File: src/rtl/complex_mulp_pipe.sv
// Three-stage pipelined complex multiplier with optional conjugate twiddle,
// round-half-up scaling, output saturation and a saturating clip counter.
module complex_mulp_pipe #(
    parameter int IN_W    = 8,
    parameter int TW_W    = 12,
    parameter int TW_FRAC = 10,
    parameter int OUT_W   = 13
) (
    input  logic              clk,
    input  logic              rst,
    input  logic              in_valid,
    output logic              in_ready,
    input  logic              conj,
    input  logic [IN_W-1:0]   in_r,
    input  logic [IN_W-1:0]   in_i,
    input  logic [TW_W-1:0]   cos_2p_by,
    input  logic [TW_W-1:0]   sin_2p_by,
    output logic              out_valid,
    input  logic              out_ready,
    output logic [OUT_W-1:0]  out_r,
    output logic [OUT_W-1:0]  out_i,
    output logic              out_sat,
    output logic [15:0]       sat_count
);

    localparam int unsigned PW = IN_W + TW_W;
    localparam int unsigned SW = PW + 1;
    localparam int unsigned RW = SW + 1;
    localparam int unsigned WW = RW + OUT_W;

    localparam logic signed [RW-1:0] RND   = RW'(1) << (TW_FRAC - 1);
    localparam logic signed [WW-1:0] ONE_W = WW'(1);
    localparam logic signed [WW-1:0] MAXV  = (ONE_W <<< (OUT_W - 1)) - ONE_W;
    localparam logic signed [WW-1:0] MINV  = -MAXV - ONE_W;

    logic                 adv;
    logic                 v1, v2, v3;
    logic                 conj1;
    logic signed [PW-1:0] p_rc, p_is, p_ic, p_rs;
    logic signed [SW-1:0] pr2, pi2;
    logic [OUT_W-1:0]     or_q, oi_q;
    logic                 sat_q;
    logic [OUT_W:0]       rs_r, rs_i;

    // Returns {clipped, value}: round half-up, drop fraction, clip to OUT_W.
    function automatic logic [OUT_W:0] rnd_sat(input logic signed [SW-1:0] p);
        logic signed [RW-1:0] r;
        logic signed [WW-1:0] w;
        r = (RW'(p) + RND) >>> TW_FRAC;
        w = WW'(r);
        if (w > MAXV)      return {1'b1, MAXV[OUT_W-1:0]};
        else if (w < MINV) return {1'b1, MINV[OUT_W-1:0]};
        else               return {1'b0, w[OUT_W-1:0]};
    endfunction

    assign rs_r = rnd_sat(pr2);
    assign rs_i = rnd_sat(pi2);

    // A sample being discarded by reset is never offered downstream.
    assign out_valid = v3 && !rst;
    assign adv       = !(out_valid && !out_ready);
    assign in_ready  = adv;
    assign out_r     = or_q;
    assign out_i     = oi_q;
    assign out_sat   = sat_q;

    always_ff @(posedge clk) begin
        if (rst) begin
            v1    <= 1'b0;
            v2    <= 1'b0;
            v3    <= 1'b0;
            conj1 <= 1'b0;
            or_q  <= '0;
            oi_q  <= '0;
            sat_q <= 1'b0;
        end else if (adv) begin
            v1    <= in_valid;
            conj1 <= conj;
            p_rc  <= PW'($signed(in_r)) * PW'($signed(cos_2p_by));
            p_is  <= PW'($signed(in_i)) * PW'($signed(sin_2p_by));
            p_ic  <= PW'($signed(in_i)) * PW'($signed(cos_2p_by));
            p_rs  <= PW'($signed(in_r)) * PW'($signed(sin_2p_by));
            v2    <= v1;
            pr2   <= conj1 ? (SW'(p_rc) + SW'(p_is)) : (SW'(p_rc) - SW'(p_is));
            pi2   <= conj1 ? (SW'(p_ic) - SW'(p_rs)) : (SW'(p_rs) + SW'(p_ic));
            v3    <= v2;
            or_q  <= rs_r[OUT_W-1:0];
            oi_q  <= rs_i[OUT_W-1:0];
            sat_q <= rs_r[OUT_W] | rs_i[OUT_W];
        end
    end

    // Counts clipped samples actually handed downstream; sticks at all-ones.
    always_ff @(posedge clk) begin
        if (rst)
            sat_count <= '0;
        else if (out_valid && out_ready && sat_q && sat_count != 16'hFFFF)
            sat_count <= sat_count + 16'd1;
    end

endmodule

File: config.mk
export PLATFORM = asap7
export DESIGN_NAME = complex_mulp_pipe
export DESIGN_NICKNAME = d
export VERILOG_FILES = /design/src/rtl/complex_mulp_pipe.sv
export SDC_FILE = /design/constraint.sdc
export NUM_CORES = 1
export LEC_CHECK = 0
export ABC_CLOCK_PERIOD_IN_PS = 1280
export BUFFER_PORTS_ARGS = -buffer_cell BUFx4_ASAP7_75t_R
export CAP_MARGIN = 25
export CORE_MARGIN = 1
export CORE_UTILIZATION = 60
export CORNER = TC
export DETAILED_ROUTE_END_ITERATION = 10
export HOLD_SLACK_MARGIN = 2.0
export PLACE_DENSITY_LB_ADDON = 0.12
export SKIP_CTS_REPAIR_TIMING = 1
export SLEW_MARGIN = 20
export SYNTH_ARGS = -nofsm -noshare
export SYNTH_HDL_FRONTEND = slang
export SYNTH_SLANG_ARGS = --single-unit
File: constraint.sdc
# times in ps, capacitances in fF
create_clock -name clk -period 1280 [get_ports clk]
set_input_delay 128 -clock clk [delete_from_list [all_inputs] [get_ports clk]]
set_output_delay 128 -clock clk [all_outputs]
set_load 2 [all_outputs]
==> impl_metrics.csv, run 1 <==
group,metric,value,unit
status,status,"finished clean",
sta,post-route-min-period,886,ps
cts,clk_pin_slew,13,ps
finish,syn_to_final_growth,2.78,%
placed_design,dpl_worst_slack,322,ps
critical_path,crit_path_end_kind,"flip-flop",
critical_path,path_common_cell,"MAJx2",
cts,clk_path_buf_depth,2,
sta,final-setup-viol-count,0,
yosys,yosysSeqAreaShare,12.2,%
placed_design,place_congestion,0.603,
min_path,holdCritPathClass,"flip-flop to flip-flop",
drt,wl_per_cell,2.27,um
critical_path,r2r_slack,585,ps
global_route,grt_start_max_net_pins,90,
placed_design,dp_cells,2841,
floorplanning,start_util,60.9,%
critical_path,ff2ff_path_depth,16,
critical_path,slowest_delay,76,ps
drt,first_pass_iters,4,
critical_path,worstPathRequired,1352,ps
yosys,ys_ff_latch,132,
critical_path,endpoint,"p_rs[19]",
yosys,async_reset_ff_share,0,%
yosys,synth-main-ff-cell,"DFFHQNx1",
sta,finalHoldViolCount,0,
finish,num-nets-final,3012,
critical_path,critPathMaxFanout,28,
power_and_ir_drop,irDropWorstVdd,0.00182,V
global_route,grt_util_m2,30.4,%
placed_design,dp_hpwl,5140,um
sta,hold_ws,47.3,ps
cts,clk_latency,86,ps
floorplanning,core-area,519,um^2
floorplanning,pin_count,90,
finish,final-instance-count-excl-fill,2875,
drt,drc,0,
power_and_ir_drop,p_leak,245,nW
global_route,use_m3,26.7,%
global_route,grt-busiest-layer,"M2",
sta,rsz0062_at_grt,"no",
yosys,yosysWarnings,1,
sta,worst_slack,394,ps
yosys,yosysUniqueCellTypes,50,
yosys,netlist_instances,2758,
cts,clock_sink_count,132,
sta,tns,0,ps
global_route,grtUsageTotal,13.0,%
critical_path,arrival,957,ps
finish,drive_above_1_share,42.6,%
finish,nFillCells,2937,
drt,vias,21820,
critical_path,worstPathCellList,"BUFx4 -> INVx1 -> OA211x2 -> OR2x2 -> FAx1 -> XNOR2x2 -> XNOR2x2 -> OR3x1 -> INVx1 -> FAx1 -> INVx1 -> FAx1 -> MAJx2 -> OA221x2 -> OA22x2 -> MAJx2 -> MAJx2 -> OA22x2 -> AO22x1 -> MAJx2 -> MAJx2 -> MAJx2 -> OA21x2 -> AO21x1",
cts,cts_tree,"done",
sta,fin_worst_skew,11.5,ps
global_route,grt_use_m4,3.75,%
critical_path,rr_endpoint,"pi2[19]",
critical_path,critPathSlowestCell,"INVx1",
global_route,grt_pass1_vias,20627,
critical_path,startpoint_type,"primary input",
floorplanning,rows,84,
drt,wl,6510,um
power_and_ir_drop,cellPowerDensity,5860,nW/um^2
drt,route.antenna.remaining_nets,0,
finish,diodes,0,
cts,cts-buffers-inserted,17,
floorplanning,dieWidth,25.0,um
floorplanning,fp.dieH,25.0,um
yosys,syn_area_per_cell,0.115,um^2
floorplanning,dieArea,623,um^2
yosys,synth_area,316,um^2
sta,maxSlewHeadroom,18.8,%
sta,min_period_over_period,69.2,%
global_route,grt_first_pass_wirelength,10400,um
critical_path,path_class,"primary input to flip-flop",
global_route,grt-ovfl-total,0,
critical_path,cp-startpoint,"in_r[0]",
cts,cts-root-buf,"BUFx8",
sta,tightest_slew,260,ps
cts,htreeDepth,4,
critical_path,r2r-start,"conj1",
drt,routed_via_density,7.59,
run,maxCapViolCount,0,
placed_design,numPortBuffers,72,
sta,max_freq,1130,MHz
sta,drv_slew,0,
drt,drt_iter0_markers,518,
==> layout by cell type (no fill, tap or decap), types with 7 or more instances in the layout <==
cell type,instances
AND5x1,9
OAI21x1,30
AO221x1,16
AND3x1,101
OR4x1,11
XOR2x2,96
OA22x2,8
TIELOx1,17
INVx1,479
BUFx4,72
BUFx16f,16
AO21x1,106
DFFHQNx1,132
AO32x1,7
OA21x2,117
NAND2x1,159
AO22x1,13
AND4x1,36
AND2x2,346
OR2x2,68
MAJx2,91
XNOR2x2,202
FAx1,273
AOI21x1,22
NOR2x1,71
OA211x2,73
OR3x1,52
==> layer usage <==
metal / wire [um] / share of wire [%] / up-vias
M7: 0 / 0 / -
M4: 776 / 12 / 96
M1: - / - / 7950
M3: 3250 / 50 / 1331
M6: 0 / 0 / 0
M2: 2360 / 36 / 12441
M5: 126 / 1.9 / 2
==> final cells by class <==
type	instances	area, um^2	area share [%]
Multi-Input combinational cell	1963	243	74.8
Sequential cell	132	38.5	11.8
Inverter	481	21.1	6.48
Timing Repair Buffer	82	8.37	2.57
Clock buffer	23	7.46	2.30
Tap cell	168	4.90	1.51
Clock inverter	9	0.860	0.265
Tie cell	17	0.744	0.229
==> cell usage after synthesis, drive strengths merged (6+ instances only) <==
| cell | count | share of area [%] |
|---|---|---|
| XNOR2 | 203 | 10 |
| XOR2 | 96 | 4.9 |
| AOI21 | 22 | 0.81 |
| DFFHQN | 132 | 12 |
| AO32 | 7 | 0.26 |
| AND3 | 101 | 2.8 |
| AO22 | 13 | 0.54 |
| BUF | 181 | 4.3 |
| AO31 | 6 | 0.44 |
| FA | 273 | 18 |
| OA21 | 117 | 3.8 |
| AND2 | 346 | 9.6 |
| MAJ | 92 | 3.8 |
| OA22 | 8 | 0.37 |
| INV | 481 | 6.7 |
| AO221 | 17 | 0.79 |
| NOR2 | 71 | 2.0 |
| OA211 | 73 | 2.7 |
| AND4 | 38 | 1.2 |
| NAND2 | 159 | 4.4 |
| AND5 | 11 | 0.52 |
| OR4 | 14 | 0.47 |
| OR3 | 52 | 1.4 |
| OR2 | 69 | 1.9 |
| AO21 | 106 | 2.9 |
| OAI21 | 30 | 1.1 |
==> worst min path at each step <==
stage	from	endpoint	slack, ps	cells past startpoint
floorplan	v2	v3	50	1
global placement	p_ic[2]	p_ic[2]	52	1
detailed placement	p_ic[2]	p_ic[2]	52	1
CTS	v2	v3	47	1
global route	v2	v3	49	1
finish	v2	v3	47	1
==> metrics by stage <==
| stage | util (%) | total power [W] | area [um^2] |
|---|---|---|---|
| floorplan | - | 0.00158 | 317 |
| global placement | 60.9 | 0.00170 | 316 |
| detailed placement | 61.0 | 0.00171 | 317 |
| CTS | 62.6 | 0.00191 | 325 |
| global route | 62.6 | 0.00198 | 325 |
| finish | 62.6 | 0.00190 | 325 |
==> cells by family after synthesis <==
| group | share of synthesized area, % |
|---|---|
| other | 0.0138 |
| AOI/OAI and AO/OA | 15.4 |
| and+or+nand+nor | 24.9 |
| buffers and inverters | 10.9 |
| xor gates and xnor gates | 15.2 |
| adders and majority gates | 21.4 |
| DFF | 12.2 |
==> flip-flops by register name (all words and copies together) (netlist names), 12 cells and up <==
register,count
out_i,12
p_is,20
pi2,12
pr2,12
p_rs,20
p_rc,20
p_ic,20
out_r,12
==> critical path, delay by kind of cell <==
kind / cells / cell delay (ps)
fa+ha+maj: 9 / 316
compound gates: 7 / 219
buf+inv: 4 / 153
xor+xnor: 2 / 80
simple gates: 2 / 53
==> where the power goes <==
part / switching [W] / leakage, nW / internal [W]
registers: 0.0000743 / 30.2 / 0.000230
clock network: 0.0000630 / 13.0 / 0.000130
logic: 0.000621 / 202 / 0.000787
(Power assumes the default switching activity.)
==> inputs of run 2 (changes only) <==
ABC_CLOCK_PERIOD_IN_PS = 820   (was 1280)
clock period = 820 ps   (was 1280 ps; I/O delays follow)
==> run 2 against run 1 <==
Compared with the run above: largest cell class unchanged; sequential power is 56% higher; first-iteration DRC count is 3.3% higher; hold slack worse by 29 ps; final area up 4.6%; combinational power grew 64%.
==> impl_metrics.csv, run 2 (synthesis gave the netlist of run 1 again) <==
group,metric,value,unit
status,status,"finished clean",
power_and_ir_drop,p_comb_share,75.7,%
drt,m4_length,662,um
critical_path,worstPathCellList,"BUFx4 -> INVx1 -> BUFx3 -> BUFx3 -> OA211x2 -> OR2x2 -> FAx1 -> INVx1 -> FAx1 -> INVx1 -> FAx1 -> MAJx2 -> AO31x2 -> MAJx2 -> OA31x2 -> OA211x2 -> OR2x2 -> MAJx2 -> MAJx2 -> XOR2x2 -> OA21x2",
cts,clock_sink_count,132,
sta,fin_worst_skew,9.43,ps
drt,top_layer,"M5",
cts,cts-buffers-inserted,17,
power_and_ir_drop,power_frac_seq,15.5,%
critical_path,critPathMaxFanout,11,
drt,drt_iter0_markers,535,
floorplanning,pin_count,90,
floorplanning,dieArea,623,um^2
drt,routed_via_density,7.37,
drt,drc,0,
finish,multi_input_area,243,um^2
run,maxCapViolCount,0,
floorplanning,dieWidth,25.0,um
floorplanning,start_util,60.9,%
sta,rsz0062_at_grt,"no",
power_and_ir_drop,irDropWorstVdd,0.00297,V
finish,regArea,38.5,um^2
power_and_ir_drop,power.share.clock,8.9,%
sta,finalHoldViolCount,0,
sta,maxSlewHeadroom,35.0,%
finish,final_cell_area,340,um^2
critical_path,path_common_cell,"MAJx2",
placed_design,place_area,333,um^2
critical_path,rr_endpoint,"pi2[19]",
cts,htreeDepth,4,
critical_path,startpoint_type,"primary input",
critical_path,ff2ff_path_depth,15,
global_route,grt-ovfl-total,0,
drt,wl_per_cell,2.14,um
cts,clk_path_buf_depth,2,
min_path,hold_path_end,"v3",
cts,cts-root-buf,"BUFx8",
floorplanning,fp.dieH,25.0,um
cts,clk_latency,82,ps
global_route,grt_pass1_vias,21112,
drt,vias,22450,
critical_path,r2r-start,"p_rs[1]",
global_route,grtUsageTotal,13.0,%
critical_path,slowest_delay,157,ps
finish,final_cell_mix,"479 x INVx1, 346 x AND2x2, 273 x FAx1",
critical_path,arrival,855,ps
drt,wl_m3,3480,um
min_path,hold_depth,2,
drt,wl_m2,2260,um
sta,tightest_slew,208,ps
sta,drv_slew,0,
finish,nFillCells,2764,
drt,wl,6510,um
critical_path,worstPathRequired,884,ps
power_and_ir_drop,p_switching,0.00120,W
finish,diodes,0,
finish,drive_above_1_share,46.0,%
critical_path,path_buf_inv,6,
sta,post-route-min-period,791,ps
cts,clk_pin_slew,12,ps
power_and_ir_drop,switching_share,39.3,%
critical_path,r2r_slack,185,ps
min_path,holdCritPathClass,"primary input to flip-flop",
finish,syn_to_final_growth,7.51,%
finish,fin_util,65.5,%
global_route,grt_start_max_net_pins,84,
finish,num-nets-final,3185,
cts,cts_tree,"done",
power_and_ir_drop,cellPowerDensity,8990,nW/um^2
power_and_ir_drop,cellInternalPower,0.00186,W
global_route,grt_first_pass_wirelength,10500,um
placed_design,dp_hpwl,5430,um
sta,min_period_over_period,96.5,%
floorplanning,rows,84,
sta,final-setup-viol-count,0,
power_and_ir_drop,p_leak,265,nW
floorplanning,core-area,519,um^2
critical_path,path_class,"primary input to flip-flop",
placed_design,numPortBuffers,72,
drt,route.antenna.remaining_nets,0,
critical_path,critical-path-top-delay-family,"adder cells",
drt,first_pass_iters,4,
sta,max_freq,1260,MHz
min_path,worstHoldStart,"rst",
critical_path,critPathSlowestCell,"FAx1",
sta,hold_ws,18.4,ps
placed_design,place_congestion,0.581,
finish,final_common_cell,"INVx1",
critical_path,crit_path_end_kind,"flip-flop",
[run 2: changes by cell type in the layout (fill, tap and decap cells not counted)]
cell    before  now
BUFx3        5  169
INVx3        4    3
INVx5        1    0
BUFx6f       3   13
INVx6        4    1
BUFx24       4    1
BUFx10       2    5
BUFx4f       0    3
[run 2: worst max path at each step]
stage / slack [ps] / endpoint / startpoint / depth (start not counted)
finish: 29 / p_rc[18] / in_r[1] / 21
global route: 11 / p_rc[18] / in_r[1] / 21
CTS: 38 / p_rc[18] / in_r[1] / 21
detailed placement: -45 / p_rc[18] / in_r[1] / 21
global placement: -38 / p_rc[18] / in_r[1] / 21
floorplan: -3 / p_is[18] / sin_2p_by[1] / 22
[run 2: final cells by class]
| type | instances | share of cell area [%] |
|---|---|---|
| well taps | 168 | 1.44 |
| clock inverters | 4 | 0.0986 |
| inverters | 481 | 6.20 |
| tie cells | 17 | 0.219 |
| multi-input cells | 1963 | 71.5 |
| repair buffers | 255 | 7.13 |
| clock buffers | 27 | 2.08 |
| flip-flops and latches | 132 | 11.3 |
[run 2: power groups by stage]
stage | sequential [W] | clock, W | combinational (W)
2_1_floorplan | 0.000442 | 0 | 0.00203
3_3_place_gp | 0.000476 | 0 | 0.00229
3_5_place_dp | 0.000478 | 0 | 0.00232
4_1_cts | 0.000473 | 0.000273 | 0.00232
5_1_grt | 0.000481 | 0.000280 | 0.00242
6_report | 0.000474 | 0.000271 | 0.00231
[run 2: layer usage]
metal  track usage, %  vias up
M7                  0        -
M6                  0        0
M5               2.07        0
M4               2.78       98
M3               28.7     1226
M2               29.3    12835
M1                  -     8291
[run 2: through the flow]
stage | power (W) | worst slack [ps] | instances | setup TNS [ps]
floorplan | 0.00247 | -2.91 | 2774 | -2.91
global placement | 0.00277 | -37.9 | 3016 | -129
detailed placement | 0.00280 | -44.7 | 3016 | -195
CTS | 0.00307 | 38.5 | 3047 | 0
global route | 0.00318 | 11.1 | 3047 | 0
finish | 0.00306 | 28.8 | 3047 | 0
==> inputs of run 3 (changes only) <==
CAP_MARGIN = unset   (was 25)
GPL_TIMING_DRIVEN = 0   (was unset)
==> run 3 against run 2 <==
Compared with the run above: clock power grew 15%; non-clock buffer count is 18 higher; critical path depth up 3; sequential share of layout area hardly changed; largest power group unchanged; global-route usage increased by 1.9 points; critical endpoint is now p_rs[19]; final area is 0.24% higher; clock-buffer cell count decreased by 2; setup slack worse by 16 ps; wire length is 17% higher; power rose by 2.8%; first-iteration DRC count rose by 3.6%; maximum frequency down 2.0%.
==> impl_metrics.csv, run 3 (synthesis gave the netlist of run 1 again) <==
group,metric,value,unit
status,status,"finished clean",
drt,vias,23009,
finish,final_common_cell,"INVx1",
power_and_ir_drop,cellInternalPower,0.00188,W
placed_design,dpl_worst_slack,-117,ps
floorplanning,dieWidth,25.0,um
critical_path,ff2ff_path_depth,15,
critical_path,startpoint_type,"primary input",
power_and_ir_drop,cellPowerDensity,9220,nW/um^2
placed_design,place_congestion,0.634,
power_and_ir_drop,power.share.clock,10.0,%
power_and_ir_drop,irDropWorstVdd,0.00303,V
cts,cts-buffers-inserted,17,
floorplanning,start_util,60.9,%
global_route,grt_start_max_net_pins,17,
cts,cts-root-buf,"BUFx8",
cts,htreeDepth,4,
finish,drive_above_1_share,46.3,%
cts,clk_latency,80,ps
drt,first_pass_iters,4,
sta,finalHoldViolCount,0,
cts,clk_pin_slew,13,ps
floorplanning,rows,84,
placed_design,numPortBuffers,52,
sta,worst_slack,12.7,ps
drt,wl_per_cell,2.48,um
global_route,grt_pass1_vias,21464,
drt,wl_m3,4060,um
critical_path,critPathMaxFanout,10,
sta,max_freq,1240,MHz
sta,post-route-min-period,807,ps
critical_path,arrival,874,ps
power_and_ir_drop,power_frac_seq,14.4,%
critical_path,crit_path_end_kind,"flip-flop",
sta,maxSlewHeadroom,53.6,%
power_and_ir_drop,switching_share,40.3,%
drt,wl_m2,2440,um
global_route,grt_first_pass_wirelength,11600,um
finish,syn_to_final_growth,7.76,%
floorplanning,fp.dieH,25.0,um
critical_path,path_class,"primary input to flip-flop",
floorplanning,pin_count,90,
drt,drc,0,
finish,diodes,0,
min_path,holdCritPathClass,"primary input to flip-flop",
floorplanning,dieArea,623,um^2
power_and_ir_drop,p_switching,0.00127,W
drt,route.antenna.remaining_nets,0,
cts,clock_sink_count,132,
finish,num-nets-final,3203,
critical_path,worstPathRequired,887,ps
sta,tightest_slew,148,ps
global_route,grtUsageTotal,14.9,%
global_route,grt-ovfl-total,0,
drt,wl,7610,um
power_and_ir_drop,p_comb_share,75.6,%
sta,final-setup-viol-count,0,
sta,min_period_over_period,98.5,%
power_and_ir_drop,p_leak,265,nW
finish,fin_util,65.6,%
floorplanning,core-area,519,um^2
drt,drt_iter0_markers,554,
sta,fin_worst_skew,7.66,ps
placed_design,dp_hpwl,6310,um
sta,drv_slew,0,
cts,cts_tree,"done",
run,maxCapViolCount,0,
cts,clk_path_buf_depth,2,
finish,final_cell_mix,"480 x INVx1, 346 x AND2x2, 273 x FAx1",
min_path,hold_depth,2,
drt,routed_via_density,7.50,
drt,m4_length,875,um
-- run 3: cell count changes in the layout (fill, tap and decap cells not counted), sizes merged --
cell / change
INV: +3
BUF: +16
-- run 3: area by class of cell --
class                      count  area, um^2
multi-input combinational   1963         243
timing repair buffer          99        9.42
tie                           17       0.744
sequential                   132        38.5
clock inverter                 7       0.744
tap                          168        4.90
buffer                       174        14.4
fill                        2886         178
inverter                     481        21.1
clock buffer                  25        7.93
-- run 3: routing by layer --
layer	vias to the layer above	share of wire, %	global-route usage (%)
M7	-	0	0
M1	8333	-	-
M2	13053	32	31.6
M4	155	11	3.48
M5	6	3.0	3.32
M6	0	0.092	0
M3	1462	53	33.5
-- run 3: worst max-delay path: stages --
cell     delay (ps)
BUFx2            31
BUFx2            43
OA211x2          48
OR2x2            28
FAx1             61
XNOR2x2          41
XNOR2x2          37
OR3x1            29
INVx1            19
FAx1             28
INVx1            21
FAx1             28
MAJx2            39
OA221x2          33
OA22x2           29
MAJx2            30
MAJx2            32
OA22x2           27
AO22x1           33
MAJx2            32
MAJx2            31
MAJx2            29
OA21x2           30
AO21x1           24
-- run 3: final timing paths --
| check | from | end | slack [ps] |
|---|---|---|---|
| setup reg to reg | p_rs[1] | pi2[19] | 230 |
| hold / removal | rst | v3 | 23 |
| hold reg to reg | v2 | v3 | 49 |
| setup / recovery | in_r[0] | p_rs[19] | 13 |
-- run 3: through the flow --
stage	power, W	std cells	hold slack, ps	setup TNS, ps	area (um^2)
2_1_floorplan	0.00247	2774	50.4	-2.91	318
3_3_place_gp	0.00273	2994	51.6	-1004	328
3_5_place_dp	0.00276	2994	52.4	-1130	328
4_1_cts	0.00307	3026	22.3	-153	337
5_1_grt	0.00326	3066	19.8	-12.0	341
6_report	0.00314	3066	22.9	0	341
-- run 3: power by group through the flow --
stage          registers (W)  logic (W)  clock network, W
2_1_floorplan       0.000442    0.00203                 0
3_3_place_gp        0.000456    0.00228                 0
3_5_place_dp        0.000458    0.00230                 0
4_1_cts             0.000453    0.00231          0.000314
5_1_grt             0.000459    0.00248          0.000321
6_report            0.000453    0.00238          0.000313
